`src/rtl/serial_adder_pkg.sv`:
```
// rtl/serial_adder_pkg.sv - shared state encoding for the bit-serial adder
package serial_adder_pkg;

   typedef enum logic [1:0] {
      ST_IDLE  = 2'd0,
      ST_SHIFT = 2'd1,
      ST_DONE  = 2'd2
   } state_t;

endpackage

```
`src/rtl/serial_adder_fa_cell.sv`:
```
// rtl/serial_adder_fa_cell.sv - 1-bit combinational full adder cell
module fa_cell (
   output logic s,
   output logic c,
   input  logic a,
   input  logic b,
   input  logic cin
);

   // Sum is the parity of the three inputs, carry is their majority.
   always_comb begin
      s = a ^ b ^ cin;
      c = (a & b) | (a & cin) | (b & cin);
   end

endmodule

```
`src/rtl/serial_adder.sv`:
```
// rtl/serial_adder.sv - bit-serial N-bit adder with start/busy/done handshake
module serial_adder
   import serial_adder_pkg::*;
#(
   parameter int N = 8
) (
   input  logic         clk,
   input  logic         rst,
   input  logic         start,
   input  logic [N-1:0] a,
   input  logic [N-1:0] b,
   input  logic         cin,
   output logic         busy,
   output logic         done,
   output logic [N-1:0] sum,
   output logic         cout
);

   localparam int CNT_W = $clog2(N);

   state_t           state;
   state_t           state_nxt;
   logic [N-1:0]     ra;
   logic [N-1:0]     rb;
   // Partial sum holds only the N-1 bits already computed; the current
   // cell output completes it into a full N-bit word in rs_nxt.
   logic [N-2:0]     rs;
   logic [N-1:0]     rs_nxt;
   logic             cy;
   logic [CNT_W-1:0] cnt;
   logic             fa_s;
   logic             fa_c;
   logic             last_bit;

   fa_cell u_fa_cell (
      .s   (fa_s),
      .c   (fa_c),
      .a   (ra[0]),
      .b   (rb[0]),
      .cin (cy)
   );

   assign rs_nxt   = {fa_s, rs};
   assign last_bit = (cnt == CNT_W'(N - 1));

   // State register.
   always_ff @(posedge clk) begin
      if (rst) begin
         state <= ST_IDLE;
      end else begin
         state <= state_nxt;
      end
   end

   // Next-state logic: accept only in IDLE, finish after the MSB, DONE lasts one cycle.
   always_comb begin
      state_nxt = state;
      case (state)
         ST_IDLE:  if (start) state_nxt = ST_SHIFT;
         ST_SHIFT: if (last_bit) state_nxt = ST_DONE;
         ST_DONE:  state_nxt = ST_IDLE;
         default:  state_nxt = ST_IDLE;
      endcase
   end

   // Operand capture, bit-serial datapath and registered status outputs.
   always_ff @(posedge clk) begin
      if (rst) begin
         ra   <= '0;
         rb   <= '0;
         rs   <= '0;
         cy   <= 1'b0;
         cnt  <= '0;
         sum  <= '0;
         cout <= 1'b0;
         busy <= 1'b0;
         done <= 1'b0;
      end else begin
         busy <= (state_nxt == ST_SHIFT);
         done <= (state_nxt == ST_DONE);
         if (state == ST_IDLE && start) begin
            ra  <= a;
            rb  <= b;
            cy  <= cin;
            cnt <= '0;
         end else if (state == ST_SHIFT) begin
            ra <= {1'b0, ra[N-1:1]};
            rb <= {1'b0, rb[N-1:1]};
            rs <= rs_nxt[N-1:1];
            cy <= fa_c;
            if (last_bit) begin
               sum  <= rs_nxt;
               cout <= fa_c;
            end else begin
               cnt <= cnt + CNT_W'(1);
            end
         end
      end
   end

endmodule
```
`config.mk`:
```
export PLATFORM = asap7
export DESIGN_NAME = serial_adder
export DESIGN_NICKNAME = d
export VERILOG_FILES = /design/src/rtl/serial_adder_pkg.sv /design/src/rtl/serial_adder_fa_cell.sv /design/src/rtl/serial_adder.sv
export SDC_FILE = /design/constraint.sdc
export NUM_CORES = 1
export LEC_CHECK = 0
export BUFFER_PORTS_ARGS = -buffer_cell BUFx2_ASAP7_75t_R
export CAP_MARGIN = 5
export CELL_PAD_IN_SITES_DETAIL_PLACEMENT = 1
export CELL_PAD_IN_SITES_GLOBAL_PLACEMENT = 2
export CORE_MARGIN = 1.2
export CORE_UTILIZATION = 25
export CORNER = BC
export CTS_CLUSTER_SIZE = 30
export DETAILED_ROUTE_END_ITERATION = 10
export GPL_TIMING_DRIVEN = 0
export PLACE_DENSITY = 0.67
export SYNTH_ARGS = -nofsm -noshare
export SYNTH_HDL_FRONTEND = slang
export SYNTH_SLANG_ARGS = --single-unit
```
`constraint.sdc`:
```
# times in ps, capacitances in fF
create_clock -name clk -period 206 [get_ports clk]
set_clock_uncertainty 5 [all_clocks]
set_input_delay 20.6 -clock clk [delete_from_list [all_inputs] [get_ports clk]]
set_output_delay 20.6 -clock clk [all_outputs]
set_load 2 [all_outputs]
```
==> reports/qor.yml, run 1 <==
outcome:
  status: "complete, no violations"
grt:
  grtUsageTotal_pct: 3.92
  grt_max_degree: 11
  grt_overflow: 0
  grt_pass1_wl_um: 774
  first_global_vias: 1711
logic_synthesis:
  synthXorXnorAreaFrac_pct: 0
  async_flop_share_pct: 0
  synth_top_area_share_pct: 43.4
  synth_comb_area_leader: "compound AO/OA/AOI/OAI gates"
  synthSimpleGateAreaFrac_pct: 14.1
  ys_ff_latch: 38
  synth_area_leaders: "DFFHQNx1 43%, AOI211x1 16%, OA211x2 7.3%"
  post-synth-top-area-cell: "DFFHQNx1"
  postSynthCellCount: 167
  synth_cell_types: 21
  seq_area_frac_synth_pct: 43.4
  synth_compound_area_share_pct: 33.3
  syn_avg_cell_area_um2: 0.153
  synthAdderAreaFrac_pct: 0.800
  syn-cell-area_um2: 25.5
  synth_nets: 188
  ys_warn_count: 1
  synthFlopType: "DFFHQNx1"
layout:
  fin_area_um2: 30.4
  register_area_um2: 11.1
  fillers: 523
  n_antenna_cell: 0
  final_common_cell: "BUFx2"
  final_cell_mix: "48 x BUFx2, 38 x DFFHQNx1, 23 x AOI211x1"
  multi_input_area_um2: 12.3
  area.growth.synth_to_final_pct: 19.1
  fin_cells: 277
  final_nets: 226
  final_core_util_pct: 31.1
  drive_gt1_share_pct: 36.1
job:
  cap_violations: 0
worst_setup_path:
  rr_startpoint: "state[1]"
  crit_fanout: 10
  crit_type: "register to output port"
  required_ps: 180
  crit_start: "state[0]"
  end_kind: "output port"
  cp_data_arrival_time_ps: 148
  r2r_slack_ps: 33
  start_kind: "register"
power_and_ir_drop:
  p_per_area_nw_per_um2: 17900
  total_power_uw: 545
  leakage_nw: 15.1
  vdd_drop_max_mv: 3.40
floorplanning:
  die-height_um: 12.5
  dieArea_um2: 156
  num_io_pins: 31
  fp.dieW_um: 12.5
  std_cell_rows: 36
  initial_utilization_pct: 26.1
  core_um2: 97.6
clocking:
  numClockSinks: 38
  cts.clk_slew.worst_paths_ps: 24
  htreeDepth: 2
  root_buffer: "BUFx2"
  clock_latency_ps: 39
  clock_path_buffers: 2
  cts-buffers-inserted: 5
  cts_tree: "done"
  cts_setup_buffers: 0
drt:
  vias: 1620
  first_iter_violations: 27
  drt_wl_total_um: 473
  wl_m2_um: 197
  dr_wl_m4_um: 17
  first_pass_iters: 3
  wire_per_inst_um: 1.71
  wl_m3_um: 231
  drc_errors: 0
  via_per_inst: 5.85
  ant_nets: 0
sta:
  slew_headroom_pct: 80.7
  whs_ps: 1.52
  setup_viol: 0
  report.final.hold_viol_count: 0
  setup_slack_ps: 32.6
  period_needed_ps: 173
  final.period_utilization_pct: 84.2
  slew_violations: 0
  worst_pin_slew_ps: 61.7
  fmax_mhz: 5770
  setup-tns-final_ps: 0
  rsz0062_at_grt: "false"
placed_design:
  post-place-cells: 268
  routabilityCongestion: 0.506
  dp_slack_ps: 37.3
  io_buffers: 29
  placed_area_um2: 29.7
  place_hpwl_um: 348
min_path:
  min_from: "a[7]"
  min_path_type: "input port to register"
## cells in the mapped netlist (all sizes together) (2+ instances only)
cell type / number
NOR2: 5
AOI21: 3
OAI21: 3
OA211: 16
NAND2: 19
INV: 15
AND3: 10
BUF: 16
DFFHQN: 38
OA21: 3
AO21: 2
OR3: 3
AOI211: 23
AOI221: 7
## report_power, final
group	leakage [nW]	total, mW	switching, mW	internal (mW)
Clock	0.304	0.134	0.0885	0.0452
Combinational	8.60	0.103	0.0541	0.0485
Sequential	6.18	0.309	0.0103	0.299
Total	15.1	0.545	0.153	0.392
## state kept, by name (all words and copies together) (netlist names)
name	cells
ra	8
rb	8
sum	8
rs	7
cnt	3
state	2
cout	1
cy	1
## timing repair
action                    4_1_cts  5_1_grt
hold endpoints to repair        4        1
hold buffers                    1        1
resized for setup               0        0
## worst max-delay path: stages (launching register included)
cell and delay [ps]:
DFFHQNx1 44, INVx1 19, BUFx2 27, BUFx2 20
## path summary, 6_finish.rpt
| path | endpoint | depth (start not counted) |
|---|---|---|
| worst max register to register | ra[3] | 4 |
| worst min-delay path | ra[7] | 4 |
| worst max-delay path | busy | 3 |
| worst min register to register | cout | 1 |
## logic make-up (layout without fill, tap and decap cells)
group / Yosys count / after routing
compound gates: 57 / 57
fa+ha+maj: 1 / 1
buf+inv: 31 / 69
flops: 38 / 38
simple gates: 40 / 40
## area by class of cell
cell class              count  share of cell area (%)
multi-input cells          98                    40.5
plain buffers              16                    4.89
flip-flops and latches     38                    36.5
repair buffers             31                    7.44
well taps                  72                    6.91
inverters                  15                    2.16
clock buffers               7                    1.68
## routing by layer
metal / track usage, % / vias to the layer above / part of all wire, %
M6: 0 / 0 / 0
M3: 7.77 / 46 / 49
M7: 0 / - / 0
M1: - / 668 / -
M4: 1.02 / 31 / 3.6
M5: 1.91 / 0 / 5.7
M2: 8.43 / 875 / 42
No activity file was read; power rests on OpenSTA's default activity.
==> run 2, diff against run 1 <==
clock period = 170 ps   (was 206 ps; I/O delays follow)
==> run 2 against run 1 <==
Net effect:
- core utilization rose by 0.37 points
- design area grew 1.2%
- final cell count up 1.1%
- clock power is 22% higher
- count of clock-buffer cells in the layout unchanged
- total power increased by 22%
- worst setup slack worse by 26 ps
- critical path type is now register to register
==> reports/qor.yml, run 2 (synthesis gave the netlist of run 1 again) <==
sta:
  fmax_mhz: 6120
  rsz0062_at_grt: "false"  # unchanged
  setup_viol: 0  # unchanged
  slew_headroom_pct: 80.7  # about the same
  final.period_utilization_pct: 96.2
  period_needed_ps: 163
  slew_violations: 0  # unchanged
  whs_ps: 2.23  # was 1.52 ps
  report.final.hold_viol_count: 0  # unchanged
  worst_pin_slew_ps: 61.8  # was 61.7 ps
  setup-tns-final_ps: 0  # unchanged
placed_design:
  place_hpwl_um: 348  # unchanged
  placed_area_um2: 29.7  # unchanged
  io_buffers: 29  # unchanged
  routabilityCongestion: 0.506  # unchanged
drt:
  drt_wl_total_um: 473  # unchanged
  via_per_inst: 5.92  # was 5.85
  vias: 1657  # was 1620
  ant_nets: 0  # unchanged
  first_iter_violations: 28  # was 27
  top_layer: "M5"  # unchanged
  drc_errors: 0  # unchanged
  dr_wl_m4_um: 20  # was 17 um
  wire_per_inst_um: 1.69  # was 1.71 um
  wl_m2_um: 195  # was 197 um
  wl_m3_um: 228  # was 231 um
  first_pass_iters: 3  # unchanged
min_path:
  min_path_type: "input port to register"  # unchanged
  min_from: "a[2]"  # was a[7]
  whs_path_depth: 4  # unchanged
  min_delay_worst_endpoint: "ra[2]"  # was ra[7]
power_and_ir_drop:
  p_sw_share_pct: 28.1  # about the same
  clkPwrFrac_pct: 24.5  # about the same
  power.switching_uw: 187  # was 153 uW
  vdd_drop_max_mv: 4.12  # was 3.40 mV
  p_comb_share_pct: 19.2  # was 18.8%
  p_seq_share_pct: 56.3  # was 56.6%
  p_per_area_nw_per_um2: 21600  # was 17900 nW/um^2
  leakage_nw: 15.5  # was 15.1 nW
  internal-power_uw: 478  # was 392 uW
layout:
  final_core_util_pct: 31.5  # was 31.1%
  largestRegisters: "ra (8), rb (8), sum (8)"  # unchanged
  n_antenna_cell: 0  # unchanged
  final_nets: 229  # was 226
  fin_area_um2: 30.7  # was 30.4 um^2
  final_cell_mix: "46 x BUFx2, 38 x DFFHQNx1, 23 x AOI211x1"  # was 48 x BUFx2, 38 x DFFHQNx1, 23 x AOI211x1
  area.growth.synth_to_final_pct: 20.5  # was 19.1%
  final_common_cell: "BUFx2"  # unchanged
  drive_gt1_share_pct: 37.5  # was 36.1%
clocking:
  cts-buffers-inserted: 5  # unchanged
  htreeDepth: 2  # unchanged
  clock_latency_ps: 39  # about the same
  numClockSinks: 38  # unchanged
  clock_path_buffers: 2  # unchanged
  root_buffer: "BUFx2"  # unchanged
  cts.clk_slew.worst_paths_ps: 25  # was 24 ps
  cts_tree: "done"  # unchanged
worst_setup_path:
  rr_startpoint: "state[0]"  # was state[1]
  end_kind: "register"  # was output port
  r2r_slack_ps: 7  # was 33 ps
  cp_data_arrival_time_ps: 184  # was 148 ps
  required_ps: 190  # was 180 ps
  r2r_end: "cy"  # was ra[3]
  r2r_cells: 6  # was 4
  crit_fanout: 10  # unchanged
  start_kind: "register"  # unchanged
  crit_type: "register to register"  # was register to output port
grt:
  grt_overflow: 0  # unchanged
  grtUsageTotal_pct: 3.93  # was 3.92%
  grt_pass1_wl_um: 776  # was 774 um
  first_global_vias: 1726  # was 1711
  grt_max_degree: 11  # unchanged
floorplanning:
  core_um2: 97.6  # unchanged
  fp.dieW_um: 12.5  # unchanged
  num_io_pins: 31  # unchanged
  std_cell_rows: 36  # unchanged
  die-height_um: 12.5  # unchanged
  dieArea_um2: 156  # unchanged
  initial_utilization_pct: 26.1  # unchanged
outcome:
  status: "complete, no violations"  # unchanged
job:
  cap_violations: 0  # unchanged
run 2: power by group through the flow:
stage / Combinational, mW / Sequential [mW] / Clock (mW)
global route: 0.135 / 0.376 / 0.176
finish: 0.128 / 0.374 / 0.163
global placement: 0.125 / 0.387 / 0
floorplan: 0.103 / 0.386 / 0
CTS: 0.128 / 0.375 / 0.167
detailed placement: 0.125 / 0.387 / 0
run 2: area by class of cell:
cell class / instances / area (um^2)
plain buffers: 16 / 1.53
multi-input cells: 98 / 12.3
well taps: 72 / 2.10
flip-flops and latches: 38 / 11.1
inverters: 15 / 0.671
repair buffers: 34 / 2.57
clock buffers: 7 / 0.510
fillers: 527 / 66.9
run 2: worst max-delay path by stage:
stage                        start    end  slack (ps)  cells after the start
final                     state[0]     cy           7                      6
after detailed placement  state[1]  ra[5]           1                      4
after CTS                 state[0]     cy           1                      6
after floorplan           state[1]  ra[0]          10                      6
after global routing      state[0]  ra[1]           1                      6
after global placement    state[1]  ra[5]         0.9                      4
run 2: repair_timing:
item,4_1_cts,5_1_grt
hold buffers,3,0
pin swaps,0,1
hold endpoints to repair,8,0
setup buffers,1,1
setup endpoints to repair,11,9
gates resized for setup,3,1
run 2: routing by layer:
metal,vias up,GRT usage (%)
M1,674,-
M2,892,8.45
M3,60,7.75
M4,31,1.02
M5,0,1.96
M6,0,0
M7,-,0
run 2: metrics by stage:
stage          power [mW]  setup WS, ps  instances
2_1_floorplan       0.489          9.84        167
3_3_place_gp        0.512         0.914        268
3_5_place_dp        0.513          1.33        268
4_1_cts             0.669          1.48        279
5_1_grt             0.687          1.42        280
6_report            0.665          6.53        280
run 2: critical path, stage by stage (launching register included):
cell      delay, ps
DFFHQNx1         47
AND3x1           22
BUFx6f           15
BUFx12f          14
NAND2x1           7
OA211x2          27
AOI211x1         10
==> run 3, diff against run 2 <==
SYNTH_HIERARCHICAL = 1   (was not set)
SYNTH_MINIMUM_KEEP_SIZE = 0   (was not set)
==> run 3 against run 2 <==
Net effect:
- via count shrank 1.8%
- global-route usage grew 0.063 points
- worst setup slack lost 0.30 ps
- design area grew 1.8%
- critical path type unchanged
==> reports/qor.yml, run 3 <==
outcome:
  status: "complete, no violations"  # unchanged
sta:
  final.period_utilization_pct: 96.3  # was 96.2%
  period_needed_ps: 164  # was 163 ps
  slew_headroom_pct: 78.7  # was 80.7%
  report.final.hold_viol_count: 0  # unchanged
  slew_violations: 0  # unchanged
  rsz0062_at_grt: "false"  # unchanged
  fmax_mhz: 6110  # was 6120 MHz
  setup-tns-final_ps: 0  # unchanged
  setup_slack_ps: 6.22  # was 6.53 ps
  setup_viol: 0  # unchanged
  whs_ps: 1.73  # was 2.23 ps
  worst_pin_slew_ps: 68.1  # was 61.8 ps
floorplanning:
  num_io_pins: 31  # unchanged
  dieArea_um2: 157  # was 156 um^2
  core_um2: 97.6  # unchanged
  initial_utilization_pct: 26.3  # was 26.1%
  fp.dieW_um: 12.5  # about the same
  die-height_um: 12.5  # about the same
  std_cell_rows: 36  # unchanged
layout:
  final_cell_mix: "43 x BUFx2, 38 x DFFHQNx1, 21 x AOI211x1"  # was 46 x BUFx2, 38 x DFFHQNx1, 23 x AOI211x1
  area.growth.synth_to_final_pct: 22.0  # was 20.5%
  multi_input_area_um2: 12.0  # was 12.3 um^2
  fin_area_um2: 31.3  # was 30.7 um^2
  n_antenna_cell: 0  # unchanged
  drive_gt1_share_pct: 41.3  # was 37.5%
  largestRegisters: "ra (8), rb (8), sum (8)"  # unchanged
  register_area_um2: 11.1  # unchanged
  final_nets: 233  # was 229
  fillers: 545  # was 527
  final_core_util_pct: 32.1  # was 31.5%
  final_common_cell: "BUFx2"  # unchanged
logic_synthesis:
  synth_top_area_share_pct: 43.2  # was 43.4%
  syn_avg_cell_area_um2: 0.152  # was 0.153 um^2
  yosysMostFrequentCell: "DFFHQNx1"  # unchanged
  synthFlopType: "DFFHQNx1"  # unchanged
  async_flop_share_pct: 0  # unchanged
  post-synth-top-area-cell: "DFFHQNx1"  # unchanged
  synth_cell_types: 25  # was 21
  ys_warn_count: 33  # was 1
  synth_area_leaders: "DFFHQNx1 43%, AOI211x1 14%, OA211x2 7.7%"  # was DFFHQNx1 43%, AOI211x1 16%, OA211x2 7.3%
  ys_ff_latch: 38  # unchanged
  seq_area_frac_synth_pct: 43.2  # was 43.4%
  postSynthCellCount: 169  # was 167
  synth_common_cells: "38 x DFFHQNx1, 21 x AOI211x1, 19 x INVx1, 19 x NAND2x1, 17 x OA211x2"  # was 38 x DFFHQNx1, 23 x AOI211x1, 19 x NAND2x1
  syn-cell-area_um2: 25.7  # was 25.5 um^2
  synth_nets: 190  # was 188
grt:
  grtUsageTotal_pct: 4.00  # was 3.93%
  first_global_vias: 1703  # was 1726
  grt_max_degree: 12  # was 11
  grt_overflow: 0  # unchanged
  grt_pass1_wl_um: 783  # was 776 um
drt:
  ant_nets: 0  # unchanged
  first_pass_iters: 2  # was 3
  wl_m3_um: 208  # was 228 um
  dr_wl_m4_um: 32  # was 20 um
  drc_errors: 0  # unchanged
  via_per_inst: 5.71  # was 5.92
  wl_m2_um: 211  # was 195 um
  wire_per_inst_um: 1.67  # was 1.69 um
  top_layer: "M5"  # unchanged
  drt_wl_total_um: 475  # was 473 um
  vias: 1627  # was 1657
  first_iter_violations: 31  # was 28
worst_setup_path:
  r2r_end: "ra[5]"  # was cy
  required_ps: 192  # was 190 ps
  crit_start: "state[1]"  # was state[0]
  r2r_cells: 6  # unchanged
  start_kind: "register"  # unchanged
  cp_data_arrival_time_ps: 186  # was 184 ps
  r2r_slack_ps: 6  # was 7 ps
  crit_type: "register to register"  # unchanged
  crit_fanout: 10  # unchanged
  rr_startpoint: "state[1]"  # was state[0]
  end_kind: "register"  # unchanged
power_and_ir_drop:
  p_seq_share_pct: 52.5  # was 56.3%
  vdd_drop_max_mv: 4.61  # was 4.12 mV
  internal-power_uw: 524  # was 478 uW
  p_comb_share_pct: 17.5  # was 19.2%
  p_per_area_nw_per_um2: 22600  # was 21600 nW/um^2
  leakage_nw: 16.8  # was 15.5 nW
  p_sw_share_pct: 26.1  # was 28.1%
  power.switching_uw: 185  # was 187 uW
  clkPwrFrac_pct: 30.0  # was 24.5%
clocking:
  cts_tree: "done"  # unchanged
  clock_latency_ps: 39  # about the same
  clock_path_buffers: 2  # unchanged
  cts-buffers-inserted: 5  # unchanged
  numClockSinks: 38  # unchanged
  htreeDepth: 2  # unchanged
  cts.clk_slew.worst_paths_ps: 26  # was 25 ps
  root_buffer: "BUFx2"  # unchanged
min_path:
  min_delay_worst_endpoint: "ra[4]"  # was ra[2]
  min_from: "a[4]"  # was a[2]
  min_path_type: "input port to register"  # unchanged
  whs_path_depth: 4  # unchanged
placed_design:
  place_hpwl_um: 353  # was 348 um
  dp_slack_ps: 5.03  # was 1.33 ps
  placed_area_um2: 29.9  # was 29.7 um^2
  routabilityCongestion: 0.502  # was 0.506
  io_buffers: 30  # was 29
job:
  cap_violations: 0  # unchanged
run 3: cell types whose count changed after synthesis, sizes merged:
cell,before,now
OR4,1,0
OA211,16,17
OA21,3,6
AND2,1,4
NOR2,5,3
AOI221,7,6
AOI21,3,1
INV,15,21
BUF,16,13
AO22,0,2
AOI211,23,21
OAI21,3,1
OR3,3,4
AND3,10,9
run 3: layer usage:
layer / GRT usage, % / vias up
M1: - / 678
M2: 9.24 / 872
M3: 7.14 / 54
M4: 1.82 / 23
M5: 1.50 / 0
M6: 0 / 0
M7: 0 / -
run 3: power groups by stage:
stage,clock [mW],combinational (mW),sequential [mW]
finish,0.213,0.124,0.372
detailed placement,0,0.120,0.386
floorplan,0,0.0988,0.384
global route,0.228,0.132,0.374
CTS,0.219,0.123,0.373
global placement,0,0.120,0.385
run 3: metrics by stage:
step | total power, mW | cells
global placement | 0.506 | 271
finish | 0.709 | 285
floorplan | 0.483 | 169
global route | 0.734 | 285
detailed placement | 0.506 | 271
CTS | 0.714 | 282
run 3: cells by family (layout without fill, tap and decap cells):
kind of cell,after synthesis,after routing,synth area share (%)
adders and majority gates,1,1,0.795
and+or+nand+nor,40,40,14.0
buffers and inverters,34,78,10.2
AOI/OAI and AO/OA,56,56,31.8
DFF,38,38,43.2
run 3: layout make-up:
cell class	instances	area share (%)
clock buffers	8	2.52
well taps	72	6.71
plain buffers	13	5.36
multi-input cells	97	38.2
flip-flops and latches	38	35.4
repair buffers	36	8.66
inverters	21	3.12
run 3: worst max-delay path: stages, from the launching register on:
cell and delay, ps:
DFFHQNx1 47, AND3x2 23, BUFx6f 15, BUFx12f 14, NAND2x1 6, OA211x2 27, AOI211x1 11
run 3: worst max path at each step:
stage               endpoint  slack, ps  cells past startpoint
finish                 ra[5]          6                      6
global route           rb[6]        0.4                      5
CTS                    rb[6]        0.3                      6
detailed placement     ra[6]          5                      5
global placement       ra[0]          4                      5
floorplan              ra[0]         14                      6
run 3: timing repair:
action                     in CTS  in global routing
setup endpoints to repair       9                 11
hold buffers                    3                  1
resized for setup               1                  1
hold endpoints to repair        4                  1
setup buffers                   0                  2
pin swaps                       0                  1
